`config.mk`:
```
export PLATFORM = asap7
export DESIGN_NAME = mem_arbiter
export DESIGN_NICKNAME = d
export VERILOG_FILES = /design/src/rtl/mem_arbiter.sv
export SDC_FILE = /design/constraint.sdc
export NUM_CORES = 1
export LEC_CHECK = 0
export BUFFER_PORTS_ARGS = -buffer_cell BUFx4_ASAP7_75t_R
export CAP_MARGIN = 10
export CORE_ASPECT_RATIO = 1.75
export CORE_UTILIZATION = 52
export CORNER = WC
export CTS_BUF_LIST = BUFx2_ASAP7_75t_R BUFx4_ASAP7_75t_R BUFx8_ASAP7_75t_R
export DETAILED_ROUTE_END_ITERATION = 12
export PLACE_DENSITY = 0.8
export SETUP_SLACK_MARGIN = 15.0
export SLEW_MARGIN = 25
export SYNTH_ARGS = -nofsm -noshare
export SYNTH_HDL_FRONTEND = slang
export SYNTH_SLANG_ARGS = --single-unit
```
`constraint.sdc`:
```
# times in ps, capacitances in fF
create_clock -name clk -period 360 [get_ports clk]
set_input_delay 18 -clock clk [delete_from_list [all_inputs] [get_ports clk]]
set_output_delay 18 -clock clk [all_outputs]
set_load 10 [all_outputs]
```
`src/rtl/mem_arbiter.sv`:
```
// Shares one fixed-latency BRAM port between the instruction fetcher and the load/store unit.
// Orders are latched per port, ties alternate round-robin, and read data returns to the owning port.
module mem_arbiter #(
    parameter int ADDR_W  = 17,
    parameter int LATENCY = 1
) (
    input  logic              clk,
    input  logic              rst,
    input  logic              f_order,
    input  logic [ADDR_W-1:0] f_addr,
    output logic              f_accepted,
    output logic              f_accessed,
    output logic [31:0]       f_rdata,
    input  logic              d_order,
    input  logic [ADDR_W-1:0] d_addr,
    input  logic [31:0]       d_wdata,
    input  logic [3:0]        d_we,
    output logic              d_accepted,
    output logic              d_accessed,
    output logic [31:0]       d_rdata,
    output logic              mem_en,
    output logic [3:0]        mem_we,
    output logic [ADDR_W-1:0] mem_addr,
    output logic [31:0]       mem_din,
    input  logic [31:0]       mem_dout,
    output logic              busy
);
    typedef enum logic {IDLE = 1'b0, WAIT = 1'b1} state_t;

    localparam logic       PORT_F = 1'b0;
    localparam logic       PORT_D = 1'b1;
    localparam logic [3:0] LAT_C  = 4'(LATENCY);

    state_t              state_q, state_d;
    logic                f_pend_q, f_pend_d, d_pend_q, d_pend_d;
    logic [ADDR_W-1:0]   f_addr_q, f_addr_d, d_addr_q, d_addr_d;
    logic [31:0]         d_wdata_q, d_wdata_d;
    logic [3:0]          d_we_q, d_we_d;
    logic                owner_q, owner_d, last_grant_q, last_grant_d;
    logic [3:0]          cnt_q, cnt_d;
    logic                f_accepted_q, f_accepted_d, f_accessed_q, f_accessed_d;
    logic                d_accepted_q, d_accepted_d, d_accessed_q, d_accessed_d;
    logic [31:0]         f_rdata_q, f_rdata_d, d_rdata_q, d_rdata_d;
    logic                mem_en_q, mem_en_d;
    logic [3:0]          mem_we_q, mem_we_d;
    logic [ADDR_W-1:0]   mem_addr_q, mem_addr_d;
    logic [31:0]         mem_din_q, mem_din_d;
    logic                f_live_s, d_live_s, f_cand_s, d_cand_s, grant_s;
    logic                f_cap_s, d_cap_s;

    // An order arriving while that port already has one pending is dropped.
    assign f_live_s = f_order & ~f_pend_q;
    assign d_live_s = d_order & ~d_pend_q;
    assign f_cand_s = f_pend_q | f_order;
    assign d_cand_s = d_pend_q | d_order;

    // Arbitration, request capture and access sequencing.
    always_comb begin
        state_d      = state_q;
        f_pend_d     = f_pend_q;
        f_addr_d     = f_addr_q;
        d_pend_d     = d_pend_q;
        d_addr_d     = d_addr_q;
        d_wdata_d    = d_wdata_q;
        d_we_d       = d_we_q;
        owner_d      = owner_q;
        last_grant_d = last_grant_q;
        cnt_d        = cnt_q;
        f_rdata_d    = f_rdata_q;
        d_rdata_d    = d_rdata_q;
        mem_addr_d   = mem_addr_q;
        mem_din_d    = mem_din_q;
        mem_en_d     = 1'b0;
        mem_we_d     = 4'b0000;
        f_accepted_d = 1'b0;
        f_accessed_d = 1'b0;
        d_accepted_d = 1'b0;
        d_accessed_d = 1'b0;
        grant_s      = PORT_F;
        f_cap_s      = 1'b0;
        d_cap_s      = 1'b0;
        case (state_q)
            IDLE: begin
                grant_s = (f_cand_s && d_cand_s) ? ~last_grant_q : d_cand_s;
                if (f_cand_s || d_cand_s) begin
                    state_d      = WAIT;
                    owner_d      = grant_s;
                    last_grant_d = grant_s;
                    cnt_d        = LAT_C;
                    mem_en_d     = 1'b1;
                    if (grant_s == PORT_F) begin
                        f_accepted_d = 1'b1;
                        f_pend_d     = 1'b0;
                        mem_addr_d   = f_live_s ? f_addr : f_addr_q;
                        mem_we_d     = 4'b0000;
                        mem_din_d    = 32'h0000_0000;
                        d_cap_s      = d_live_s;
                    end else begin
                        d_accepted_d = 1'b1;
                        d_pend_d     = 1'b0;
                        mem_addr_d   = d_live_s ? d_addr : d_addr_q;
                        mem_we_d     = d_live_s ? d_we : d_we_q;
                        mem_din_d    = d_live_s ? d_wdata : d_wdata_q;
                        d_we_d       = d_live_s ? d_we : d_we_q;
                        f_cap_s      = f_live_s;
                    end
                end else begin
                    state_d = IDLE;
                end
            end
            WAIT: begin
                // Only the port not in service may queue a new order.
                f_cap_s = f_live_s && (owner_q == PORT_D);
                d_cap_s = d_live_s && (owner_q == PORT_F);
                if (cnt_q == 4'd0) begin
                    state_d = IDLE;
                    if (owner_q == PORT_F) begin
                        f_accessed_d = 1'b1;
                        f_rdata_d    = mem_dout;
                    end else begin
                        d_accessed_d = 1'b1;
                        d_rdata_d    = (d_we_q == 4'b0000) ? mem_dout : d_rdata_q;
                    end
                end else begin
                    cnt_d = cnt_q - 4'd1;
                end
            end
            default: begin
                state_d = IDLE;
            end
        endcase
        if (f_cap_s) begin
            f_pend_d = 1'b1;
            f_addr_d = f_addr;
        end else begin
            f_addr_d = f_addr_d;
        end
        if (d_cap_s) begin
            d_pend_d  = 1'b1;
            d_addr_d  = d_addr;
            d_wdata_d = d_wdata;
            d_we_d    = d_we;
        end else begin
            d_addr_d = d_addr_d;
        end
    end

    // State and output registers with synchronous reset.
    always_ff @(posedge clk) begin
        if (rst) begin
            state_q      <= IDLE;
            f_pend_q     <= 1'b0;
            f_addr_q     <= '0;
            d_pend_q     <= 1'b0;
            d_addr_q     <= '0;
            d_wdata_q    <= 32'h0000_0000;
            d_we_q       <= 4'b0000;
            owner_q      <= PORT_F;
            last_grant_q <= PORT_D;
            cnt_q        <= 4'd0;
            f_accepted_q <= 1'b0;
            f_accessed_q <= 1'b0;
            d_accepted_q <= 1'b0;
            d_accessed_q <= 1'b0;
            f_rdata_q    <= 32'h0000_0000;
            d_rdata_q    <= 32'h0000_0000;
            mem_en_q     <= 1'b0;
            mem_we_q     <= 4'b0000;
            mem_addr_q   <= '0;
            mem_din_q    <= 32'h0000_0000;
        end else begin
            state_q      <= state_d;
            f_pend_q     <= f_pend_d;
            f_addr_q     <= f_addr_d;
            d_pend_q     <= d_pend_d;
            d_addr_q     <= d_addr_d;
            d_wdata_q    <= d_wdata_d;
            d_we_q       <= d_we_d;
            owner_q      <= owner_d;
            last_grant_q <= last_grant_d;
            cnt_q        <= cnt_d;
            f_accepted_q <= f_accepted_d;
            f_accessed_q <= f_accessed_d;
            d_accepted_q <= d_accepted_d;
            d_accessed_q <= d_accessed_d;
            f_rdata_q    <= f_rdata_d;
            d_rdata_q    <= d_rdata_d;
            mem_en_q     <= mem_en_d;
            mem_we_q     <= mem_we_d;
            mem_addr_q   <= mem_addr_d;
            mem_din_q    <= mem_din_d;
        end
    end

    assign f_accepted = f_accepted_q;
    assign f_accessed = f_accessed_q;
    assign f_rdata    = f_rdata_q;
    assign d_accepted = d_accepted_q;
    assign d_accessed = d_accessed_q;
    assign d_rdata    = d_rdata_q;
    assign mem_en     = mem_en_q;
    assign mem_we     = mem_we_q;
    assign mem_addr   = mem_addr_q;
    assign mem_din    = mem_din_q;
    assign busy       = (state_q == WAIT);
endmodule
```
# Word-level counts from Yosys, hierarchy flattened
# Cells that the tools add are included.
classes:
  add_sub_neg: 1
  n_eq_ne: 5
  mux: 35
  n_bitwise: 12
  reduce_logical: 19
ops:
  columns: ["op", "n"]
  rows:
  - ["$mux 32", 2]
  - ["$mux 17", 3]
  - ["$mux 4", 7]
  - ["$mux 1", 19]
  - ["$reduce_and 3->1", 3]
  - ["$logic_not 4->1", 2]
  - ["$not 1->1", 8]
  - ["$pmux 4 s2", 1]
  - ["$ne 2x2->1 const B", 3]
  - ["$pmux 1 s2", 3]
  - ["$reduce_bool 2->1", 3]
  - ["$reduce_or 3->1", 2]
  - ["$ne 2x1->1 const B", 2]
  - ["$reduce_and 2->1", 2]
  - ["$reduce_and 4->1", 1]
  - ["$reduce_or 4->1", 1]
  - ["$sub 4x1->4 const B", 1]
  - ["$logic_and 1x1->1", 3]
  - ["$and 1x1->1", 2]
  - ["$or 1x1->1", 2]
  - ["$reduce_or 2->1", 1]
  - ["$logic_or 1x1->1", 1]
word_totals:
  register_bits: 201
  out_inout_bits: 123

# Longest topological paths before layout
# Gate-level depths: netlist of run 1.
depth:
  word_depth: 8
  mapped_depth: 9

# Least setup slack after synthesis of run 1
# No wires, ideal clock.
synth_path:
  path_kind: "flip-flop to flip-flop"
  from: "register state_q (netlist: busy)"
  to: "register f_addr_q[3]"
  setup_time_ps: 27.6
  arrival_time_ps: 391.3
  required_ps: 332.4
  slack_ps: -58.9
  path_stages_with_launch: 9
  path_buffers: 3
  synth_period_minus_slack_ps: 418.9
  path_cell_list: "DFFHQNx1 -> INVx2 -> AO21x1 -> AO21x1 -> BUFx3 -> BUFx3 -> NAND2x1 -> OA211x2 -> BUFx2"
synth_via:
  elab_chain_len: 2
synth_rtl:
  columns: ["element", "line", "text"]
  rows:
  - ["start: declaration", "34", "state_t state_q, state_d;"]
  - ["start signal: assignment", "172", "state_q <= state_d;"]
  - ["$not 1->1 (no source line)", null, null]
  - ["$pmux 1 s2 (*)", "82", "case (state_q)"]
  - ["end signal: assignment", "174", "f_addr_q <= f_addr_d;"]
  - ["end: declaration", "36", "logic [ADDR_W-1:0] f_addr_q, f_addr_d, d_addr_q, d_addr_d;"]
# Mark *: on every way between the ends. The rest lies on a longest branch, timed or not.
# A chain may end at the register's enable or synchronous reset.

# Worst setup path after layout of run 1
layout_path:
  from: "register state_q (netlist: busy)"
  to: "register f_rdata_q[12] (netlist: f_rdata[12])"
layout_via:
  elab_chain_len: 1
layout_rtl:
  columns: ["element", "line", "text"]
  rows:
  - ["$reduce_and 3->1 (no source line)", null, null]
  - ["end signal: assignment", "186", "f_rdata_q <= f_rdata_d;"]
  - ["end: declaration", "43", "logic [31:0] f_rdata_q, f_rdata_d, d_rdata_q, d_rdata_d;"]
# Every way passes these cells.

==> results of run 1 <==
layer usage:
layer / wire length, um / vias up / track usage, %
M5: 157 / 0 / 3.97
M6: 0 / 0 / 0
M1: - / 4276 / -
M3: 1850 / 780 / 25.5
M7: 0 / - / 0
M4: 321 / 143 / 2.91
M2: 1200 / 5923 / 23.9
what timing repair did:
| item | 4_1_cts | 5_1_grt |
|---|---|---|
| resized for setup | 57 | 54 |
| endpoints found under the setup margin | 187 | 190 |
| pin swaps | 61 | 26 |
| hold buffers | 205 | 0 |
| hold endpoints to repair | 175 | 0 |
| setup buffers | 7 | 9 |
| cloned | 15 | 13 |
synthesized netlist by cell type (all sizes together):
master	number
AND5	1
AO21	61
AOI221	2
OR4	2
AND3	7
AOI21	2
AND4	1
OA21	34
BUF	222
AND2	38
NAND2	140
NOR2	39
OR2	2
OA211	185
DFFHQN	201
AO22	1
OAI21	4
NAND3	1
AOI211	17
AO221	18
INV	134
OA33	1
cell families after synthesis:
| logic type | Yosys count | synth area share (%) |
|---|---|---|
| flip-flops | 201 | 42.1 |
| AND/OR/NAND/NOR | 231 | 14.8 |
| AO/OA/AOI/OAI | 325 | 26.8 |
| buffers and inverters | 356 | 16.3 |
metrics by stage:
| stage | setup WS (ps) | setup TNS, ps |
|---|---|---|
| global placement | -14.7 | -622 |
| floorplan | -41.5 | -4141 |
| CTS | -11.5 | -417 |
| global route | -25.8 | -2133 |
| finish | -17.6 | -989 |
| detailed placement | -19.7 | -998 |
placed cells by master (no fill, tap or decap), drive strengths merged:
cell and instances:
NOR2 39, NAND2 141, AOI21 2, NAND3 1, OA21 35, OR2 2
AOI211 17, AO221 18, AND4 1, INV 139, AND5 1, DFFHQN 201
AOI221 2, AND2 41, AO21 62, OA33 1, AND3 7, BUF 569
OA211 185, OAI21 4, AO22 1, OR4 2
flip-flops by register name, summed over array words and instances (netlist names), 17 cells and up:
| signal | cells |
|---|---|
| mem_addr | 17 |
| f_addr_q | 17 |
| d_wdata_q | 32 |
| d_addr_q | 17 |
| f_rdata | 32 |
| d_rdata | 32 |
| mem_din | 32 |
critical path, cell delays in order, from the launching register on:
cell      delay (ps)
DFFHQNx1          91
BUFx3             44
OR4x1             69
BUFx6f            49
BUFx12f           38
NAND2x2           14
OA211x2           42
cell type report:
type | count | area [um2] | area share, %
clock buffers | 36 | 5.79 | 3.05
clock inverters | 5 | 0.394 | 0.207
inverters | 134 | 5.93 | 3.12
multi-input cells | 562 | 61.8 | 32.6
flip-flops and latches | 201 | 58.6 | 30.9
well taps | 158 | 4.61 | 2.43
repair buffers | 533 | 52.7 | 27.8
worst paths after layout:
check                from           end  slack [ps]  cells past startpoint
max reg2reg          busy   f_rdata[12]         -18                      6
max                  busy   f_rdata[12]         -18                      6
min               d_order     mem_we[0]           5                      4
min reg2reg  mem_addr[12]  mem_addr[12]          88                      1
report_power, final:
group / switching, mW / internal (mW) / total [mW] / leakage, nW
sequential: 0.0383 / 0.603 / 0.642 / 539
clock: 0.186 / 0.242 / 0.428 / 113
combinational: 0.278 / 0.256 / 0.537 / 2110
total: 0.503 / 1.10 / 1.61 / 2760
==> impl_metrics.csv, run 1 <==
group,metric,value,unit
run_status,outcome,"finished with violations",
run_status,failed_checks,"setup timing",
clock_network,worstSkewPairLatency,117,ps
sta,max_slew.worst_pin.slew,166,ps
synth,fraction_of_post_synthesis_cell_area_in_the_top_cell_type_by_area,42.1,%
drt,initialDrtViolationCount,263,
pwr,total_power,1.61,mW
sta,hold_viol_final,0,
layout,fin_util,72.3,%
placement,port_buffers,228,
floorplanning,die_area,340,um2
drt,wl,3.53,mm
drt,route.detailed.vias_per_inst,6.83,
synth,synth_nets,1219,
sta,max_slew_vio_count,0,
global_routing,grt_pass1_wl,5.21,mm
worst_hold_path,min_path_type,"in2reg",
sta,finClkSkew,8.64,ps
global_routing,globalRouteOverflowTotal,0,
clock_network,cts_tree,"done",
clock_network,cts.root.buffer_cell,"BUFx8",
drt,routed_wirelength_normalized_by_instance_count,2.17,um
clock_network,clkSinkCount,201,
global_routing,grt_start_max_net_pins,39,
synth,synth_sequential_area_ratio,42.1,%
synth,synthesis.yosys.warnings,1,
synth,cell_type_with_the_highest_aggregate_area_in_the_netlist,"DFFHQNx1",
setup_path,path_max_fanout,8,
layout,drive_above_1_share,61.0,%
drt,dr_total_vias,11100,
floorplanning,y_dimension_of_the_die,23.7,um
job,timing.max_cap.violations,0,
floorplanning,boundaryPins,229,
placement,area_after_detailed_placement,159,um2
synth,synth.ff_latch_count,201,
floorplanning,placement_rows,79,
synth,synthesis.instances,1113,
setup_path,cp_data_arrival_time,470,ps
layout,final-instance-count-excl-fill,1629,
placement,gpl.final_weighted_congestion,0.568,
pwr,cellPowerDensity,8460,nW/um2
clock_network,cts.htree.levels,1,
placement,place_hpwl,2.11,mm
synth,synthTopCellsByArea,"DFFHQNx1 42%, OA211x2 15%, BUFx2 11%, NAND2x1 8.7%, INVx1 4.2%",
placement,placedCellCount,1340,
floorplanning,die_boundary_width,14.4,um
global_routing,global_route.usage.total,11.6,%
layout,insertedDiodeCount,0,
setup_path,timing.critical_path.from_type,"register",
clock_network,cts-root-to-sink-buffers,3,
sta,grt_setup_unrepaired,"yes",
sta,hold-worst-slack,4.66,ps
setup_path,timing.setup.critical_path_class,"reg2reg",
clock_network,numCtsBuffers,23,
layout,flow.area_growth_from_synthesis,36.3,%
sta,finalCriticalPeriod,378,ps
synth,synthesis.area,139,um2
floorplanning,floorplan.initialDensity,53.1,%
sta,final_worst_path_cycle_share,105,%
sta,slew-limit-headroom,48.0,%
floorplanning,placeableCoreArea,263,um2
sta,fmax,2650,MHz
global_routing,via_count_of_the_first_global_routing_pass,10300,
sta,worst_slack,-17.6,ps
layout,nFillCells,1102,
synth,post_synth.cell_area_avg,0.125,um2
setup_path,worst_ep_required_time,452,ps
layout,final_cell_area,190,um2
drt,drc_errors,0,
drt,firstDrtPassIters,5,
layout,number_of_nets_in_the_finished_design,1561,
sta,setup_viol,105,
pwr,vdd_ir_drop_max,3.27,mV
setup_path,worstSetupEndpointType,"register",
synth,synth_cell_types,28,
pwr,power.leakage,2760,nW
clock_network,clock_pin_slew_of_the_registers_on_the_worst_case_setup_and_hold_paths,24,ps
drt,final_antenna_net_count,0,
No activity file was read; power rests on OpenSTA's default activity.
==> inputs of run 2 (changes only) <==
--- a/config.mk
+++ b/config.mk
@@ -14,5 +14,5 @@
 export DETAILED_ROUTE_END_ITERATION = 12
 export PLACE_DENSITY = 0.8
-export SETUP_SLACK_MARGIN = 15.0
+export SETUP_SLACK_MARGIN = 20.0
 export SLEW_MARGIN = 25
 export SYNTH_ARGS = -nofsm -noshare
==> constraint.sdc (replaced) <==
# times in ps, capacitances in fF
create_clock -name clk -period 360 [get_ports clk]
set_input_delay 18 -clock clk [delete_from_list [all_inputs] [get_ports clk]]
set_output_delay 18 -clock clk [all_outputs]
set_load 0.5 [all_outputs]
==> run 2 against run 1 <==
Against the previous run: the flow still finishes with violations (setup timing); clock skew rose by 0.50 ps; routed wire length rose by 3.0%; hold slack improved by 1.9 ps; clock-buffer cell count did not move; sequential cell count did not move; die area did not move; non-clock buffer count did not move; clock power fell by 7.0%; register-to-register slack got worse by 8 ps; critical path type unchanged; largest cell class unchanged.
==> impl_metrics.csv, run 2 (synthesis results as in run 1) <==
group,metric,value,unit
worst_hold_path,min_path_type,"in2reg",
setup_path,slowest_cell_delay_on_critical_path,96,ps
pwr,comb_power_share,30.7,%
drt,initialDrtViolationCount,303,
setup_path,path_max_fanout,5,
drt,firstDrtPassIters,5,
drt,detailroute.wirelength.m3,1.96,mm
sta,finClkSkew,9.14,ps
clock_network,clock_pin_slew_of_the_registers_on_the_worst_case_setup_and_hold_paths,25,ps
placement,placedCellCount,1332,
sta,fmax,2600,MHz
pwr,vdd_ir_drop_max,2.52,mV
job,timing.max_cap.violations,0,
clock_network,cts-root-to-sink-buffers,3,
drt,routed_wirelength_normalized_by_instance_count,2.24,um
sta,finalCriticalPeriod,385,ps
clock_network,cts.htree.levels,1,
run_status,outcome,"finished with violations",
global_routing,global_route.usage.total,12.4,%
drt,route.detailed.vias_per_inst,6.89,
sta,setup_viol,149,
setup_path,worst_path_max_delay_cell,"DFFHQNx1",
layout,flow.area_growth_from_synthesis,38.1,%
sta,worst_slack,-25.3,ps
global_routing,grt_start_max_net_pins,61,
layout,number_of_nets_in_the_finished_design,1561,
floorplanning,die_boundary_width,14.4,um
setup_path,critical_path_buf_inv_count,3,
setup_path,worst_ep_required_time,457,ps
setup_path,timing.critical_path.mode_cell,"BUFx2",
layout,mostFrequentLayoutCell,"BUFx2",
layout,final-instance-count-excl-fill,1625,
pwr,total_switching_power,0.404,mW
pwr,power.clock.fraction,26.5,%
sta,slew-limit-headroom,60.9,%
placement,place_hpwl,2.07,mm
sta,max_slew.worst_pin.slew,125,ps
pwr,seq_power_share,42.9,%
sta,hold_viol_final,0,
setup_path,worstSetupEndpointType,"register",
drt,wirelength_m2,1.16,mm
floorplanning,die_area,340,um2
clock_network,numCtsBuffers,22,
clock_network,cts.root.buffer_cell,"BUFx8",
pwr,cellPowerDensity,7820,nW/um2
setup_path,cpLargestDelayFamily,"compound AO/OA/AOI/OAI gates",
pwr,power.internal,1.10,mW
drt,routed-wl-m4,372,um
setup_path,timing.critical_path.from_type,"register",
layout,drive_above_1_share,63.2,%
global_routing,grt_pass1_wl,5.51,mm
setup_path,worstPathCellList,"BUFx2 -> BUFx2 -> AO21x1 -> AO21x2 -> BUFx3 -> NAND2x2 -> OA211x2",
sta,grt_setup_unrepaired,"yes",
placement,port_buffers,228,
drt,wl,3.63,mm
sta,hold-worst-slack,6.56,ps
floorplanning,placement_rows,79,
drt,final_antenna_net_count,0,
clock_network,clkSinkCount,201,
floorplanning,y_dimension_of_the_die,23.7,um
setup_path,timing.setup.critical_path_class,"reg2reg",
pwr,power.leakage,2780,nW
pwr,switching_share,26.9,%
layout,insertedDiodeCount,0,
floorplanning,placeableCoreArea,263,um2
clock_network,cts_tree,"done",
floorplanning,boundaryPins,229,
sta,final_worst_path_cycle_share,107,%
floorplanning,floorplan.initialDensity,53.1,%
setup_path,cp_data_arrival_time,482,ps
placement,gpl.final_weighted_congestion,0.570,
run_status,failed_checks,"setup timing",
layout,fin_util,73.3,%
drt,routed.top_layer,"M5",
sta,max_slew_vio_count,0,
drt,dr_total_vias,11200,
drt,drc_errors,0,
global_routing,globalRouteOverflowTotal,0,
clock_network,worstSkewPairLatency,116,ps
global_routing,via_count_of_the_first_global_routing_pass,10600,
layout,layout.cells.most_common_list,"237 x BUFx2, 229 x BUFx4, 201 x DFFHQNx1",
==> run 2: cell types whose count changed in the layout (fill, tap and decap cells not counted), moves of 2 or more <==
cell | previous run | this run
AND2x4 | 2 | 4
BUFx10 | 1 | 3
BUFx12f | 21 | 27
BUFx6f | 36 | 31
BUFx5 | 0 | 3
NAND2x2 | 49 | 79
NOR2x1 | 38 | 34
BUFx8 | 31 | 28
NOR2x2 | 1 | 5
INVx2 | 2 | 0
BUFx2 | 233 | 237
NAND2x1 | 92 | 62
BUFx4f | 7 | 4
BUFx3 | 11 | 6
==> run 2: final timing paths <==
kind	cells past startpoint	start	endpoint	slack, ps
min reg2reg	1	mem_addr[8]	mem_addr[8]	87
max reg2reg	7	owner_q	f_addr_q[11]	-25
min	4	d_order	mem_we[2]	7
max	7	owner_q	f_addr_q[11]	-25
==> run 2: metrics by stage <==
step                      TNS [ps]  total power, mW  instance area, um2  setup slack [ps]
after floorplan              -3330            0.951                 145             -35.4
after global placement       -1298             1.00                 159             -19.5
after detailed placement     -1801             1.01                 159             -24.7
after CTS                    -1009             1.48                 189             -15.4
after global routing         -3443             1.54                 192             -33.0
final                        -1984             1.50                 192             -25.3
==> run 2: routing by layer <==
metal,vias to the layer above,GRT usage [%]
M4,125,2.82
M1,4273,-
M6,0,0
M3,843,28.1
M2,5962,25.1
M5,0,3.59
M7,-,0
==> run 2: power groups by stage <==
stage               sequential (mW)  combinational [mW]  clock, mW
finish                        0.645               0.461      0.398
global route                  0.647               0.479      0.416
CTS                           0.643               0.437      0.399
detailed placement            0.658               0.347          0
global placement              0.657               0.344          0
floorplan                     0.653               0.298          0
==> run 2: cell type report <==
class / instances / area [um2]
Multi-Input combinational cell: 563 / 63.8
Timing Repair Buffer: 533 / 53.9
Clock buffer: 36 / 5.48
Fill cell: 1045 / 70.2
Tap cell: 158 / 4.61
Sequential cell: 201 / 58.6
Inverter: 134 / 5.93
==> run 2: worst reg2reg max path: cells and delay by family (launching register included) <==
| family | cells | stage delay, ps |
|---|---|---|
| AOI/OAI and AO/OA | 3 | 129 |
| buffers and inverters | 3 | 122 |
| DFF | 1 | 96 |
| and+or+nand+nor | 1 | 20 |
==> run 2: what timing repair did <==
| item | CTS | global route |
|---|---|---|
| hold buffers | 204 | 0 |
| hold endpoints to repair | 173 | 0 |
| pin swaps | 40 | 47 |
| setup buffers | 15 | 6 |
| resized for setup | 112 | 55 |
| setup endpoints to repair | 191 | 193 |
| cloned | 25 | 9 |
==> inputs of run 3 (changes only) <==
Settings changed: REMOVE_ABC_BUFFERS set to 1.
==> run 3 against run 2 <==
Against the previous run: the flow still finishes with violations (setup timing); core utilization down 1.2 points; sequential share of layout area increased by 0.52 points; non-clock buffer count is 9 higher; worst setup slack gained 5.3 ps; clock power hardly changed; total power decreased by 1.3%; sequential cell count is the same; via count decreased by 2.1%; clock-buffer cell count shrank 2; die area unchanged; sequential power decreased by 0.8%; largest power group unchanged.
==> impl_metrics.csv, run 3 (synthesis results as in run 1) <==
group,metric,value,unit
run_status,outcome,"finished with violations",
run_status,failed_checks,"setup timing",
sta,grt_setup_unrepaired,"yes",
job,timing.max_cap.violations,0,
drt,final_antenna_net_count,0,
global_routing,global_route.usage.total,11.4,%
global_routing,globalRouteOverflowTotal,0,
sta,slew-limit-headroom,60.9,%
pwr,power.clock.fraction,26.6,%
layout,layout.cells.most_common_list,"237 x BUFx2, 229 x BUFx4, 201 x DFFHQNx1",
drt,routed-wl-m4,341,um
sta,final_worst_path_cycle_share,106,%
pwr,power.internal,1.09,mW
setup_path,timing.critical_path.from_type,"register",
sta,max_slew_vio_count,0,
placement,gpl.final_weighted_congestion,0.573,
clock_network,cts_tree,"done",
clock_network,worstSkewPairLatency,117,ps
sta,setup_viol,149,
drt,dr_total_vias,11000,
pwr,cellPowerDensity,7840,nW/um2
clock_network,clkSinkCount,201,
sta,finalCriticalPeriod,380,ps
setup_path,timing.setup.critical_path_class,"reg2reg",
placement,place_hpwl,1.98,mm
sta,max_slew.worst_pin.slew,125,ps
pwr,seq_power_share,43.2,%
sta,hold_viol_final,0,
layout,mostFrequentLayoutCell,"BUFx2",
worst_hold_path,min_path_type,"in2reg",
clock_network,numCtsBuffers,23,
layout,flow.area_growth_from_synthesis,35.8,%
drt,firstDrtPassIters,7,
sta,fmax,2630,MHz
clock_network,cts-root-to-sink-buffers,3,
setup_path,worstSetupEndpointType,"register",
drt,route.detailed.vias_per_inst,6.73,
layout,number_of_nets_in_the_finished_design,1566,
drt,routed.top_layer,"M5",
layout,fin_util,72.0,%
placement,placement.setup.worst_slack,-20.1,ps
global_routing,grt_pass1_wl,5.14,mm
setup_path,path_max_fanout,7,
pwr,total_switching_power,0.393,mW
layout,insertedDiodeCount,0,
floorplanning,die_boundary_width,14.4,um
floorplanning,y_dimension_of_the_die,23.7,um
floorplanning,placement_rows,79,
floorplanning,floorplan.initialDensity,53.1,%
floorplanning,boundaryPins,229,
clock_network,cts.root.buffer_cell,"BUFx8",
clock_network,clock_pin_slew_of_the_registers_on_the_worst_case_setup_and_hold_paths,23,ps
drt,wirelength_m2,1.11,mm
pwr,switching_share,26.5,%
layout,final_cell_area,189,um2
setup_path,worst_ep_required_time,471,ps
clock_network,cts.htree.levels,1,
global_routing,grt_start_max_net_pins,40,
drt,initialDrtViolationCount,234,
drt,wl,3.45,mm
sta,hold-worst-slack,6.53,ps
drt,drc_errors,0,
pwr,power.leakage,2730,nW
floorplanning,placeableCoreArea,263,um2
drt,detailroute.wirelength.m3,1.84,mm
setup_path,reg2reg_slack,-20,ps
pwr,comb_power_share,30.2,%
layout,drive_above_1_share,61.0,%
placement,port_buffers,228,
sta,worst_slack,-19.9,ps
placement,area_after_detailed_placement,157,um2
floorplanning,die_area,340,um2
drt,routed_wirelength_normalized_by_instance_count,2.12,um
pwr,vdd_ir_drop_max,2.57,mV
setup_path,cp_data_arrival_time,491,ps
global_routing,via_count_of_the_first_global_routing_pass,10500,
sta,finClkSkew,7.91,ps
-- run 3: repair_timing --
item | in CTS | in global routing
pin swaps | 27 | 94
setup buffers | 12 | 12
hold endpoints to repair | 178 | 0
cloned | 13 | 19
hold buffers | 200 | 0
resized for setup | 88 | 93
setup endpoints to repair | 196 | 193
-- run 3: path summary, 6_finish.rpt --
path / startpoint / endpoint / cells past startpoint
min: rst / f_accepted / 4
max: f_pend_q / d_we_q[3] / 5
min reg2reg: mem_addr[2] / mem_addr[2] / 1
max reg2reg: f_pend_q / d_we_q[3] / 5
-- run 3: worst max-delay path, stage by stage, from the launching register on --
cell	delay, ps
DFFHQNx1	99
AO21x2	64
AO21x2	73
BUFx6f	46
AO22x1	38
OA211x2	52
-- run 3: stage by stage --
stage / power, mW / setup TNS [ps] / instances
global placement: 0.983 / -1507 / 1339
global route: 1.52 / -2958 / 1629
CTS: 1.44 / -1174 / 1600
floorplan: 0.873 / -69719 / 891
finish: 1.48 / -1479 / 1629
detailed placement: 0.986 / -1726 / 1339
-- run 3: area by class of cell --
class / instances / area (um2)
flip-flops and latches: 201 / 58.6
inverters: 134 / 5.98
clock inverters: 2 / 0.131
well taps: 158 / 4.61
multi-input cells: 558 / 61.0
repair buffers: 542 / 53.5
fillers: 1143 / 73.5
clock buffers: 34 / 5.34
-- run 3: power groups by stage --
stage          clock network, mW  logic [mW]  registers, mW
2_1_floorplan                  0       0.222          0.651
3_3_place_gp                   0       0.331          0.652
3_5_place_dp                   0       0.334          0.653
4_1_cts                    0.399       0.402          0.637
5_1_grt                    0.415       0.466          0.643
6_report                   0.395       0.448          0.640
-- run 3: layer usage --
| layer | vias up | GRT usage, % |
|---|---|---|
| M3 | 739 | 25.4 |
| M4 | 141 | 3.43 |
| M1 | 4277 | - |
| M7 | - | 0 |
| M5 | 0 | 3.71 |
| M2 | 5812 | 22.7 |
| M6 | 0 | 0 |
